### src/rtl/ram_bus_controller.sv
// Bus master for an asynchronous 8-bit SRAM: address setup, write pulse or output enable, read capture.
// All outputs are registered and derived from the next state, so strobes change cleanly on one edge.
module ram_bus_controller #(
  parameter int ADDR_WIDTH    = 8,
  parameter int DATA_WIDTH    = 8,
  parameter int STROBE_CYCLES = 2
) (
  input  logic                  i_clk,
  input  logic                  i_rst,
  input  logic                  i_req,
  input  logic                  i_we,
  input  logic [ADDR_WIDTH-1:0] i_addr,
  input  logic [DATA_WIDTH-1:0] i_wdata,
  output logic                  o_busy,
  output logic                  o_ack,
  output logic [DATA_WIDTH-1:0] o_rdata,
  output logic [ADDR_WIDTH-1:0] o_address,
  output logic                  o_writeNEn,
  output logic [DATA_WIDTH-1:0] o_writeData,
  output logic                  o_dataOe,
  output logic                  o_noe,
  input  logic [DATA_WIDTH-1:0] i_readData
);

  typedef enum logic [2:0] {IDLE, SETUP, WPULSE, WHOLD, RSTROBE, DONE} state_t;

  localparam logic [3:0] LAST = 4'(STROBE_CYCLES - 1);

  state_t                state_q, state_d;
  logic [3:0]            cnt_q, cnt_d;
  logic                  we_q, we_d;
  logic [ADDR_WIDTH-1:0] addr_q, addr_d;
  logic [DATA_WIDTH-1:0] wdat_q, wdat_d;
  logic [DATA_WIDTH-1:0] rdata_q, rdata_d;
  logic                  wne_q, wne_d;
  logic                  noe_q, noe_d;
  logic                  doe_q, doe_d;
  logic                  ack_q, ack_d;
  logic                  busy_q, busy_d;

  always_ff @(posedge i_clk or posedge i_rst) begin
    if (i_rst) begin
      state_q <= IDLE;
      cnt_q   <= '0;
      we_q    <= 1'b0;
      addr_q  <= '0;
      wdat_q  <= '0;
      rdata_q <= '0;
      wne_q   <= 1'b1;
      noe_q   <= 1'b1;
      doe_q   <= 1'b0;
      ack_q   <= 1'b0;
      busy_q  <= 1'b0;
    end else begin
      state_q <= state_d;
      cnt_q   <= cnt_d;
      we_q    <= we_d;
      addr_q  <= addr_d;
      wdat_q  <= wdat_d;
      rdata_q <= rdata_d;
      wne_q   <= wne_d;
      noe_q   <= noe_d;
      doe_q   <= doe_d;
      ack_q   <= ack_d;
      busy_q  <= busy_d;
    end
  end

  always_comb begin
    state_d = state_q;
    cnt_d   = cnt_q;
    we_d    = we_q;
    addr_d  = addr_q;
    wdat_d  = wdat_q;
    rdata_d = rdata_q;
    case (state_q)
      IDLE: begin
        if (i_req) begin
          addr_d  = i_addr;
          we_d    = i_we;
          wdat_d  = i_wdata;
          state_d = SETUP;
        end
      end
      SETUP: begin
        cnt_d   = '0;
        state_d = we_q ? WPULSE : RSTROBE;
      end
      WPULSE: begin
        if (cnt_q == LAST) begin
          cnt_d   = '0;
          state_d = WHOLD;
        end else begin
          cnt_d = cnt_q + 4'd1;
        end
      end
      WHOLD: state_d = DONE;
      RSTROBE: begin
        if (cnt_q == LAST) begin
          cnt_d   = '0;
          rdata_d = i_readData;
          state_d = DONE;
        end else begin
          cnt_d = cnt_q + 4'd1;
        end
      end
      DONE:    state_d = IDLE;
      default: state_d = IDLE;
    endcase

    // Registered strobes follow the state being entered, so each one is exact to the cycle.
    wne_d  = (state_d != WPULSE);
    noe_d  = (state_d != RSTROBE);
    doe_d  = we_d && (state_d == SETUP || state_d == WPULSE || state_d == WHOLD);
    ack_d  = (state_d == DONE);
    busy_d = (state_d != IDLE);
  end

  assign o_busy      = busy_q;
  assign o_ack       = ack_q;
  assign o_rdata     = rdata_q;
  assign o_address   = addr_q;
  assign o_writeNEn  = wne_q;
  assign o_writeData = wdat_q;
  assign o_dataOe    = doe_q;
  assign o_noe       = noe_q;

  a_oe_vs_drive: assert property (@(posedge i_clk) disable iff (i_rst) !(!noe_q && doe_q));
  a_we_vs_oe:    assert property (@(posedge i_clk) disable iff (i_rst) !(!wne_q && !noe_q));
  a_addr_hold:   assert property (@(posedge i_clk) disable iff (i_rst)
                   ($changed(addr_q) || $changed(wdat_q)) |-> ($past(state_q) == IDLE));

endmodule

### config.mk
export PLATFORM = ihp-sg13g2
export DESIGN_NAME = ram_bus_controller
export DESIGN_NICKNAME = d
export VERILOG_FILES = /design/src/rtl/ram_bus_controller.sv
export SDC_FILE = /design/constraint.sdc
export NUM_CORES = 1
export LEC_CHECK = 0
export ABC_AREA = 0
export BUFFER_PORTS_ARGS = -buffer_cell sg13g2_buf_2
export CORE_AREA = 17 17 83 118
export CTS_BUF_LIST = sg13g2_buf_4 sg13g2_buf_8
export DETAILED_ROUTE_END_ITERATION = 10
export DIE_AREA = 0 0 100 135
export PLACE_DENSITY = 0.87
export SLEW_MARGIN = 30
export SYNTH_ARGS = -nofsm -noshare
export SYNTH_HDL_FRONTEND = slang
export SYNTH_SLANG_ARGS = --single-unit
### constraint.sdc
create_clock -name i_clk -period 0.85 [get_ports i_clk]
set_input_delay 0.085 -clock i_clk [delete_from_list [all_inputs] [get_ports i_clk]]
set_output_delay 0.085 -clock i_clk [all_outputs]
set_load 0.005 [all_outputs]
### ihp-sg13g2_excerpts/config.mk
# Some lines of ihp-sg13g2/config.mk
# The design's config.mk overrides what is set with ?=.
export DONT_USE_CELLS += \
sg13g2_lgcp_1 \
sg13g2_sighold \
sg13g2_slgcp_1 \
sg13g2_dfrbp_2
export IO_PLACER_V ?= Metal2
export IO_PLACER_H ?= Metal3
export CORE_MARGIN ?= 17.5
export PLACE_DENSITY ?= 0.65
export MIN_ROUTING_LAYER    ?= Metal2
export MAX_ROUTING_LAYER    ?= Metal5
### ihp-sg13g2_excerpts/tech.lef
# Some lines of ihp-sg13g2/lef/sg13g2_tech.lef
LAYER Metal2
  TYPE ROUTING ;
  DIRECTION VERTICAL ;
  PITCH 0.48 ;
  WIDTH 0.20 ;
END Metal2
LAYER Metal3
  TYPE ROUTING ;
  DIRECTION HORIZONTAL ;
  PITCH 0.42 ;
  WIDTH 0.20 ;
END Metal3
LAYER Metal4
  TYPE ROUTING ;
  DIRECTION VERTICAL ;
  PITCH 0.48 ;
  WIDTH 0.20 ;
END Metal4
LAYER Metal5
  TYPE ROUTING ;
  DIRECTION HORIZONTAL ;
  PITCH 0.42 ;
  WIDTH 0.20 ;
END Metal5
# Some lines of ihp-sg13g2/lef/sg13g2_stdcell.lef
SITE CoreSite
  CLASS CORE ;
  SIZE 0.48 BY 3.78 ;
END CoreSite
### ihp-sg13g2_excerpts/setRC.tcl
# Some lines of ihp-sg13g2/setRC.tcl
# Resistance in kohm and capacitance in pF, per um of wire. Final timing uses extracted values instead.
set_layer_rc -layer Metal2 -resistance 2.53519E-03 -capacitance 1.69121E-04
set_layer_rc -layer Metal3 -resistance 1.54329E-03 -capacitance 1.82832E-04
set_layer_rc -layer Metal4 -resistance 6.31424E-04 -capacitance 1.66454E-04
set_layer_rc -layer Metal5 -resistance 6.84051E-04 -capacitance 8.57431E-05
set_wire_rc -signal -resistance 2.07259E-03 -capacitance 1.73072E-04
set_wire_rc -clock -resistance 2.48603E-03 -capacitance 1.44812E-04
### ihp-sg13g2_excerpts/cells.lib
/* Excerpt of the cell library that the flow read, with its values unchanged. It holds, for a
   selection of cell families, the type with the most instances after synthesis. It also covers part
   of the worst setup path after synthesis. Some of that path's arcs have their delay table, with
   only the index points near the path's slews and loads. Where several tables fit an arc's edges,
   the slowest sets its delay; tables that set no delay on this path are left out. The other tables
   are samples, cut to their first index points. Other cells, attributes and tables are omitted. */
/* ihp-sg13g2/lib/sg13g2_stdcell_typ_1p20V_25C.lib */
library (sg13g2_stdcell_typ_1p20V_25C) {
  delay_model : table_lookup;
  capacitive_load_unit (1,pf);
  leakage_power_unit : "1pW";
  time_unit : "1ns";
  voltage_unit : "1V";
  nom_temperature : 25;
  nom_voltage : 1.2;
  operating_conditions (sg13g2_stdcell_typ_1p20V_25C) {
    process : 1;
    temperature : 25;
    voltage : 1.2;
  }
  power_lut_template (POWER_7x7ds1) {
    variable_1 : input_transition_time;
    variable_2 : total_output_net_capacitance;
  }
  lu_table_template (TIMING_DELAY_7x7ds1) {
    variable_1 : input_net_transition;
    variable_2 : total_output_net_capacitance;
  }
  power_lut_template (passive_POWER_7x1ds1) {
    variable_1 : input_transition_time;
  }
  cell (sg13g2_a21oi_1) {
    area : 9.072;
    cell_leakage_power : 114.477;
    pin (Y) {
      direction : "output";
      function : "!((A1*A2)+B1)";
    }
    pin (A1) {
      direction : "input";
      capacitance : 0.00301392;
    }
    pin (A2) {
      direction : "input";
      capacitance : 0.00304949;
    }
    pin (B1) {
      direction : "input";
      capacitance : 0.00287829;
    }
  }
  cell (sg13g2_buf_4) {
    area : 14.5152;
    pin (X) {
      direction : "output";
      function : "A";
      timing () {
        related_pin : "A";
        timing_sense : positive_unate;
        timing_type : combinational;
        cell_fall (TIMING_DELAY_7x7ds1) {
          index_1 ("0.0186, 0.0966");
          index_2 ("0.001, 0.0936");
          values ( \
            "0.0624446, 0.126646", \
            "0.0998451, 0.165055" \
          );
        }
      }
    }
    pin (A) {
      direction : "input";
      capacitance : 0.00370215;
    }
  }
  cell (sg13g2_dfrbpq_1) {
    area : 48.9888;
    cell_leakage_power : 510.516;
    pin (Q) {
      direction : "output";
      function : "IQ";
      timing () {
        related_pin : "CLK";
        timing_sense : non_unate;
        timing_type : rising_edge;
        cell_rise (TIMING_DELAY_7x7ds1) {
          index_1 ("0.0186, 0.0966");
          index_2 ("0.001, 0.0234, 0.039");
          values ( \
            "0.156312, 0.221556, 0.264872", \
            "0.193883, 0.259702, 0.303134" \
          );
        }
      }
    }
    pin (CLK) {
      direction : "input";
      capacitance : 0.00276968;
      internal_power () {
        rise_power (passive_POWER_7x1ds1) {
          index_1 ("0.0186, 0.0966");
          values ( \
            "0.0110468, 0.0106605" \
          );
        }
      }
    }
    pin (D) {
      direction : "input";
      capacitance : 0.00141962;
    }
    pin (RESET_B) {
      direction : "input";
      capacitance : 0.00508666;
    }
    ff (IQ,IQN) {
      clear : "RESET_B'";
      clocked_on : "CLK";
      next_state : "D";
    }
  }
  cell (sg13g2_mux2_1) {
    area : 18.144;
    cell_leakage_power : 246.339;
    pin (X) {
      direction : "output";
      function : "(!S*A0)+(S*A1)";
      timing () {
        related_pin : "S";
        timing_sense : negative_unate;
        timing_type : combinational;
        when : "(A0 * !A1)";
        cell_rise (TIMING_DELAY_7x7ds1) {
          index_1 ("0.0186, 0.0966, 0.174");
          index_2 ("0.001, 0.0234, 0.039");
          values ( \
            "0.115562, 0.184804, 0.228487", \
            "0.148863, 0.218209, 0.261906", \
            "0.169573, 0.238893, 0.282511" \
          );
        }
      }
      internal_power () {
        related_pin : "S";
        rise_power (POWER_7x7ds1) {
          index_1 ("0.0186, 0.0966, 0.174");
          index_2 ("0.001, 0.0234");
          values ( \
            "0.00907677, 0.00945737", \
            "0.00898543, 0.00934673", \
            "0.00895423, 0.00924473" \
          );
        }
      }
    }
    pin (A0) {
      direction : "input";
      capacitance : 0.00278055;
    }
    pin (A1) {
      direction : "input";
      capacitance : 0.00288461;
    }
    pin (S) {
      direction : "input";
      capacitance : 0.00505031;
    }
  }
  cell (sg13g2_nand4_1) {
    area : 10.8864;
    pin (Y) {
      direction : "output";
      function : "!(A*B*C*D)";
      timing () {
        related_pin : "B";
        timing_sense : negative_unate;
        timing_type : combinational;
        cell_fall (TIMING_DELAY_7x7ds1) {
          index_1 ("0.0186, 0.0966, 0.174, 0.3294");
          index_2 ("0.001, 0.0234");
          values ( \
            "0.0712232, 0.249198", \
            "0.0971045, 0.281225", \
            "0.115536, 0.311595", \
            "0.142168, 0.366828" \
          );
        }
      }
    }
    pin (A) {
      direction : "input";
      capacitance : 0.00287103;
    }
    pin (B) {
      direction : "input";
      capacitance : 0.00301034;
    }
    pin (C) {
      direction : "input";
      capacitance : 0.00302907;
    }
    pin (D) {
      direction : "input";
      capacitance : 0.00299934;
    }
  }
  cell (sg13g2_nor2b_1) {
    area : 9.072;
    pin (Y) {
      direction : "output";
      function : "!(A+!B_N)";
      timing () {
        related_pin : "B_N";
        timing_sense : positive_unate;
        timing_type : combinational;
        cell_rise (TIMING_DELAY_7x7ds1) {
          index_1 ("0.0186, 0.0966");
          index_2 ("0.001, 0.0234, 0.039");
          values ( \
            "0.0718906, 0.203199, 0.292994", \
            "0.105429, 0.236985, 0.327056" \
          );
        }
      }
    }
    pin (A) {
      direction : "input";
      capacitance : 0.00292348;
    }
    pin (B_N) {
      direction : "input";
      capacitance : 0.00226593;
    }
  }
}
Cells and area after synthesis, for the excerpt's cell types
{"cell_type": "dfrbpq_1", "n": 37, "area_um2": 1812.6}
{"cell_type": "mux2_1", "n": 26, "area_um2": 471.7}
{"cell_type": "a21oi_1", "n": 8, "area_um2": 72.6}
{"cell_type": "nor2b_1", "n": 3, "area_um2": 27.2}
{"cell_type": "buf_4", "n": 2, "area_um2": 29.0}
{"cell_type": "nand4_1", "n": 2, "area_um2": 21.8}
{"cell_type": "other types (17)", "n": 50, "area_um2": 475.3}
{"cell_type": "total", "n": 128, "area_um2": 2910.3}

Worst setup path after synthesis, arc by arc
OpenSTA, ideal clock, no wires.
{"block": "synth_launch", "kind": "register -> register", "launch_clk_at_ns": 0.0000}
{"cell_type": "dfrbpq_1", "pins": "CLK to Q", "edges": "rise to rise", "in_slew_ns": 0.0000, "fanout": 7, "load_cap_pF": 0.0204, "cell_delay_ns": 0.2037}
{"cell_type": "nor2b_1", "pins": "B_N to Y", "edges": "rise to rise", "in_slew_ns": 0.0916, "fanout": 4, "load_cap_pF": 0.0115, "cell_delay_ns": 0.1650}
{"cell_type": "nand4_1", "pins": "B to Y", "edges": "rise to fall", "in_slew_ns": 0.1172, "fanout": 1, "load_cap_pF": 0.0036, "cell_delay_ns": 0.1233}
{"cell_type": "buf_4", "pins": "A to X", "edges": "fall to fall", "in_slew_ns": 0.0875, "fanout": 10, "load_cap_pF": 0.0463, "cell_delay_ns": 0.1273}
{"cell_type": "mux2_1", "pins": "S to X", "edges": "fall to rise", "in_slew_ns": 0.0509, "fanout": 1, "load_cap_pF": 0.0014, "cell_delay_ns": 0.1306}
{"block": "synth_capture", "arrival_time_ns": 0.7499, "t_required_ns": 0.7321, "setup_slack_ns": -0.0178}

==> impl.org <==
** Run status
- The flow ran to the end, but the final reports show violations.
- The final reports fail on negative setup slack.

** Drt
- In the routed layout, each cell is associated on average with a via count of 5.48.
- Number of nets still failing antenna checks after routing :: 0
- Total DRC errors in the routed layout :: 0
- Routed wire length :: 5.40 mm
- For this block, the initial DRC count from the detailed router was 74.
- The routed layout has 1205 vias.
- DR WL/cell :: 24.5 µm
- The first detailed-routing pass ran for 4 iterations.

** STA
- Derived from the worst setup path, the maximum achievable clock frequency is 1.17 GHz.
- Least setup slack across all paths after layout :: -0.00541 ns
- Setup repair after global routing could not meet its margin everywhere.
- Setup tns final :: -0.0209 ns
- The clock arrives with 0.00485 ns of skew.
- The final hold violation count was 0.
- The number of max-fanout violations in the final report is 0.
- In this run the tightest slew margin relative to its limit is 0.911.
- Slew at the pin closest to its max-slew limit :: 0.224 ns
- The tightest hold path in the finished design has a slack of 0.0475 ns.
- Dividing the final minimum period by the clock period gives 1.01.
- After layout, the minimum clock period comes to around 0.86 ns.
- The final number of max-transition violations is 0.
- Setup violations remaining at the end of the flow were counted as 13.

** CTS
- The clock drives 37 sinks.
- TritonCTS clock tree :: built
- For the worst-skew pair, the clock arrives at the later sink with an insertion delay of 0.22 ns.
- Maximum number of buffers from clock root to sink :: 2
- Clock H-tree levels :: 3
- Master cell of the clock root buffer :: sg13g2_buf_4
- TritonCTS created 9 clock buffers.
- Clk slew on worst S/H paths :: 0.04 ns

** Worst setup path
- By startpoint and endpoint, the worst setup path is classified as reg -> reg.
- STA puts the critical path data required time at 0.96 ns.
- Worst R2R Start :: state_q[0]$_DFF_PP0_
- Among cell families on the critical path, the largest total delay comes from buffers and inverters.
- STA classifies the critical path endpoint as a flop.
- Critical Path Slowest Stage Cell :: sg13g2_dfrbpq_2
- Reg2Reg Capture Point :: o_address[4]$_DFFE_PP0P_
- In this run the worst path has a maximum fanout of 7.
- Largest stage delay on the critical path :: 0.20 ns
- STA puts the critical path data arrival time at 0.97 ns.
- The number of cells on the worst reg-to-reg path is 5.
- The setup check on the worst reg-to-reg path leaves a slack of -0.005 ns.
- List of cells traversed by the critical path :: nor2_2, nand3_1, buf_4, buf_16, mux2_1
- Category of the worst setup path launch point :: flop
- The critical path contains buffers and inverters numbering 2 combined.

** Finish
- Fraction of final layout cells sized beyond drive strength 1 :: 0.377
- Area growth from synthesis to layout :: 31.6%
- After routing the design area is 3830 µm².
- Number of antenna repair diodes :: 0
- The final layout contains 247 nets.

** Global route
- Wire length of the first global-routing pass :: 8.22 mm
- Across every metal layer, demand over resource in global routing totals 0.0589.
- For this run the aggregate overflow at the end of global routing stands at 0.
- Largest net degree at the start of global routing :: 9
- The number of global-route vias before repair came to 1279.
- The number of antenna violations at the first check in global routing is 0.

** Floorplanning
- Initial Util :: 0.454
- Area of the die :: about 14000 µm²
- From bottom edge to top edge, the die measures approximately 140 µm.
- Row generation in the floorplan step produced 26 rows.
- X dimension of the die :: 100 µm
- The core region is 6420 µm².
- 57 I/O pins were placed.
- # Taps :: 0

** Yosys
- Post-synth design cell area :: 2910 µm²
- The share of the Yosys chip area taken by registers is 0.623.
- Synth cell types :: 23
- After synthesis, the mean cell area works out to 22.7 µm².
- Synthesized Nets :: 156
- Number of warning messages in the yosys log :: 1
- Post-synthesis instance total :: 128
- Flip-flop and latch count after synthesis :: 37

** Placement
- Count of input and output buffers :: 56
- In this run the cell area measured after placement is 3550 µm².
- Sum of net half-perimeters after detailed placement :: 4.24 mm
- Routability congestion estimate :: approximately 0.55
- OpenSTA, run right after detailed placement, puts the worst setup slack at -0.0174 ns.

** Power
- The worst-case IR drop observed on VDD is between 0.015 and 0.02 V.
- The completed layout was analyzed and its total power is 6430 µW.
- Leakage power :: 0.189 µW
- In this run the power density over the cells is 1680 nW/µm².

** Worst hold path
- Worst Min Path Start :: i_wdata[5]
- The path with the worst hold slack has its endpoint at o_writeData[5]$_DFFE_PP0P_.
- In this run the worst hold path is classified as in -> reg.
- Cell depth of the worst hold path :: 2

** Run
- Max-capacitance violation count :: 0
[state kept, by name, summed over array words and instances, names as in the netlist]
name / cells
o_address: 8
o_rdata: 8
o_writeData: 8
cnt_q: 4
state_q: 3
o_ack: 1
o_busy: 1
o_dataOe: 1
o_noe: 1
o_writeNEn: 1
we_q: 1
[where the power goes]
part | switching (µW) | internal (µW)
Sequential | 256 | 3410
Clock | 379 | 397
Combinational | 769 | 1220
Total | 1400 | 5030
[layer usage]
layer   wire (µm)  vias to the layer above  global-route usage
Metal1          -                      656                   -
Metal2       3230                      526               0.158
Metal3       2040                       23              0.0852
Metal4        130                        0                   0
Metal5          0                        -                   0
[Yosys cell counts]
master | instances | area, µm²
sg13g2_a21o_1 | 2 | 25.4
sg13g2_a21oi_1 | 8 | 72.6
sg13g2_a221oi_1 | 2 | 29.0
sg13g2_a22oi_1 | 1 | 10.8
sg13g2_buf_1 | 3 | 21.8
sg13g2_buf_4 | 2 | 29.0
sg13g2_buf_8 | 2 | 47.2
sg13g2_dfrbpq_1 | 37 | 1810
sg13g2_inv_1 | 7 | 38.1
sg13g2_mux2_1 | 26 | 472
sg13g2_nand2_1 | 5 | 36.3
sg13g2_nand2b_1 | 8 | 72.6
sg13g2_nand3_1 | 3 | 27.2
sg13g2_nand3b_1 | 2 | 25.4
sg13g2_nand4_1 | 2 | 21.8
sg13g2_nor2_1 | 4 | 29.0
sg13g2_nor2_2 | 1 | 10.9
sg13g2_nor2b_1 | 3 | 27.2
sg13g2_nor3_1 | 1 | 9.07
sg13g2_o21ai_1 | 6 | 54.4
sg13g2_or2_1 | 1 | 9.07
sg13g2_or4_1 | 1 | 14.5
sg13g2_xnor2_1 | 1 | 14.5
[cell usage in the layout, fill, tap and decap left out, types with 4 or more instances in the layout]
cell	netlist	routed
sg13g2_nand2_1	5	5
sg13g2_a21oi_1	8	8
sg13g2_buf_4	2	11
sg13g2_o21ai_1	6	6
sg13g2_dfrbpq_2	0	4
sg13g2_dfrbpq_1	37	33
sg13g2_buf_1	3	22
sg13g2_inv_1	7	9
sg13g2_buf_2	0	60
sg13g2_mux2_1	26	26
sg13g2_nand2b_1	8	8
[kinds of logic (layout without fill, tap and decap cells)]
group / Yosys count / in the layout / synth area share
muxes: 26 / 26 / 0.162
AOI/OAI and AO/OA: 19 / 19 / 0.0661
xor gates and xnor gates: 1 / 1 / 0.00499
and+or+nand+nor: 31 / 31 / 0.0973
buffers and inverters: 14 / 106 / 0.0468
DFF: 37 / 37 / 0.623
[cell type report]
type | instances | area (µm²)
clock buffers | 9 | 131
clock inverters | 3 | 16.3
fillers | 332 | 2590
inverters | 7 | 39.9
multi-input cells | 77 | 976
flip-flops and latches | 37 | 1820
repair buffers | 87 | 847
[repair_timing]
| action | in CTS | in global routing |
|---|---|---|
| hold buffers | 0 | 0 |
| gates resized for setup | 3 | 11 |
| setup buffers | 1 | 2 |
| endpoints found under the setup margin | 25 | 33 |
| pin swaps | 2 | 3 |
[per-stage QoR]
stage	utilization	instances
after floorplan	-	128
after global placement	0.554	205
after detailed placement	0.554	205
after CTS	0.579	218
after global routing	0.597	220
final	0.597	220
[worst max-delay path by stage]
stage	from	endpoint	slack [ns]	cells past startpoint
global placement	cnt_q[2]$_DFFE_PP0P_	o_rdata[3]$_DFFE_PP0P_	-0.02	4
detailed placement	state_q[1]$_DFF_PP0_	o_rdata[1]$_DFFE_PP0P_	-0.02	4
CTS	cnt_q[0]$_DFFE_PP0P_	o_rdata[2]$_DFFE_PP0P_	-0.02	4
global route	state_q[0]$_DFF_PP0_	o_address[4]$_DFFE_PP0P_	-0.07	5
finish	state_q[0]$_DFF_PP0_	o_address[4]$_DFFE_PP0P_	-0.005	5
floorplan	state_q[0]$_DFF_PP0_	o_address[0]$_DFFE_PP0P_	-0.01	6
No activity file was read; power rests on OpenSTA's default activity.
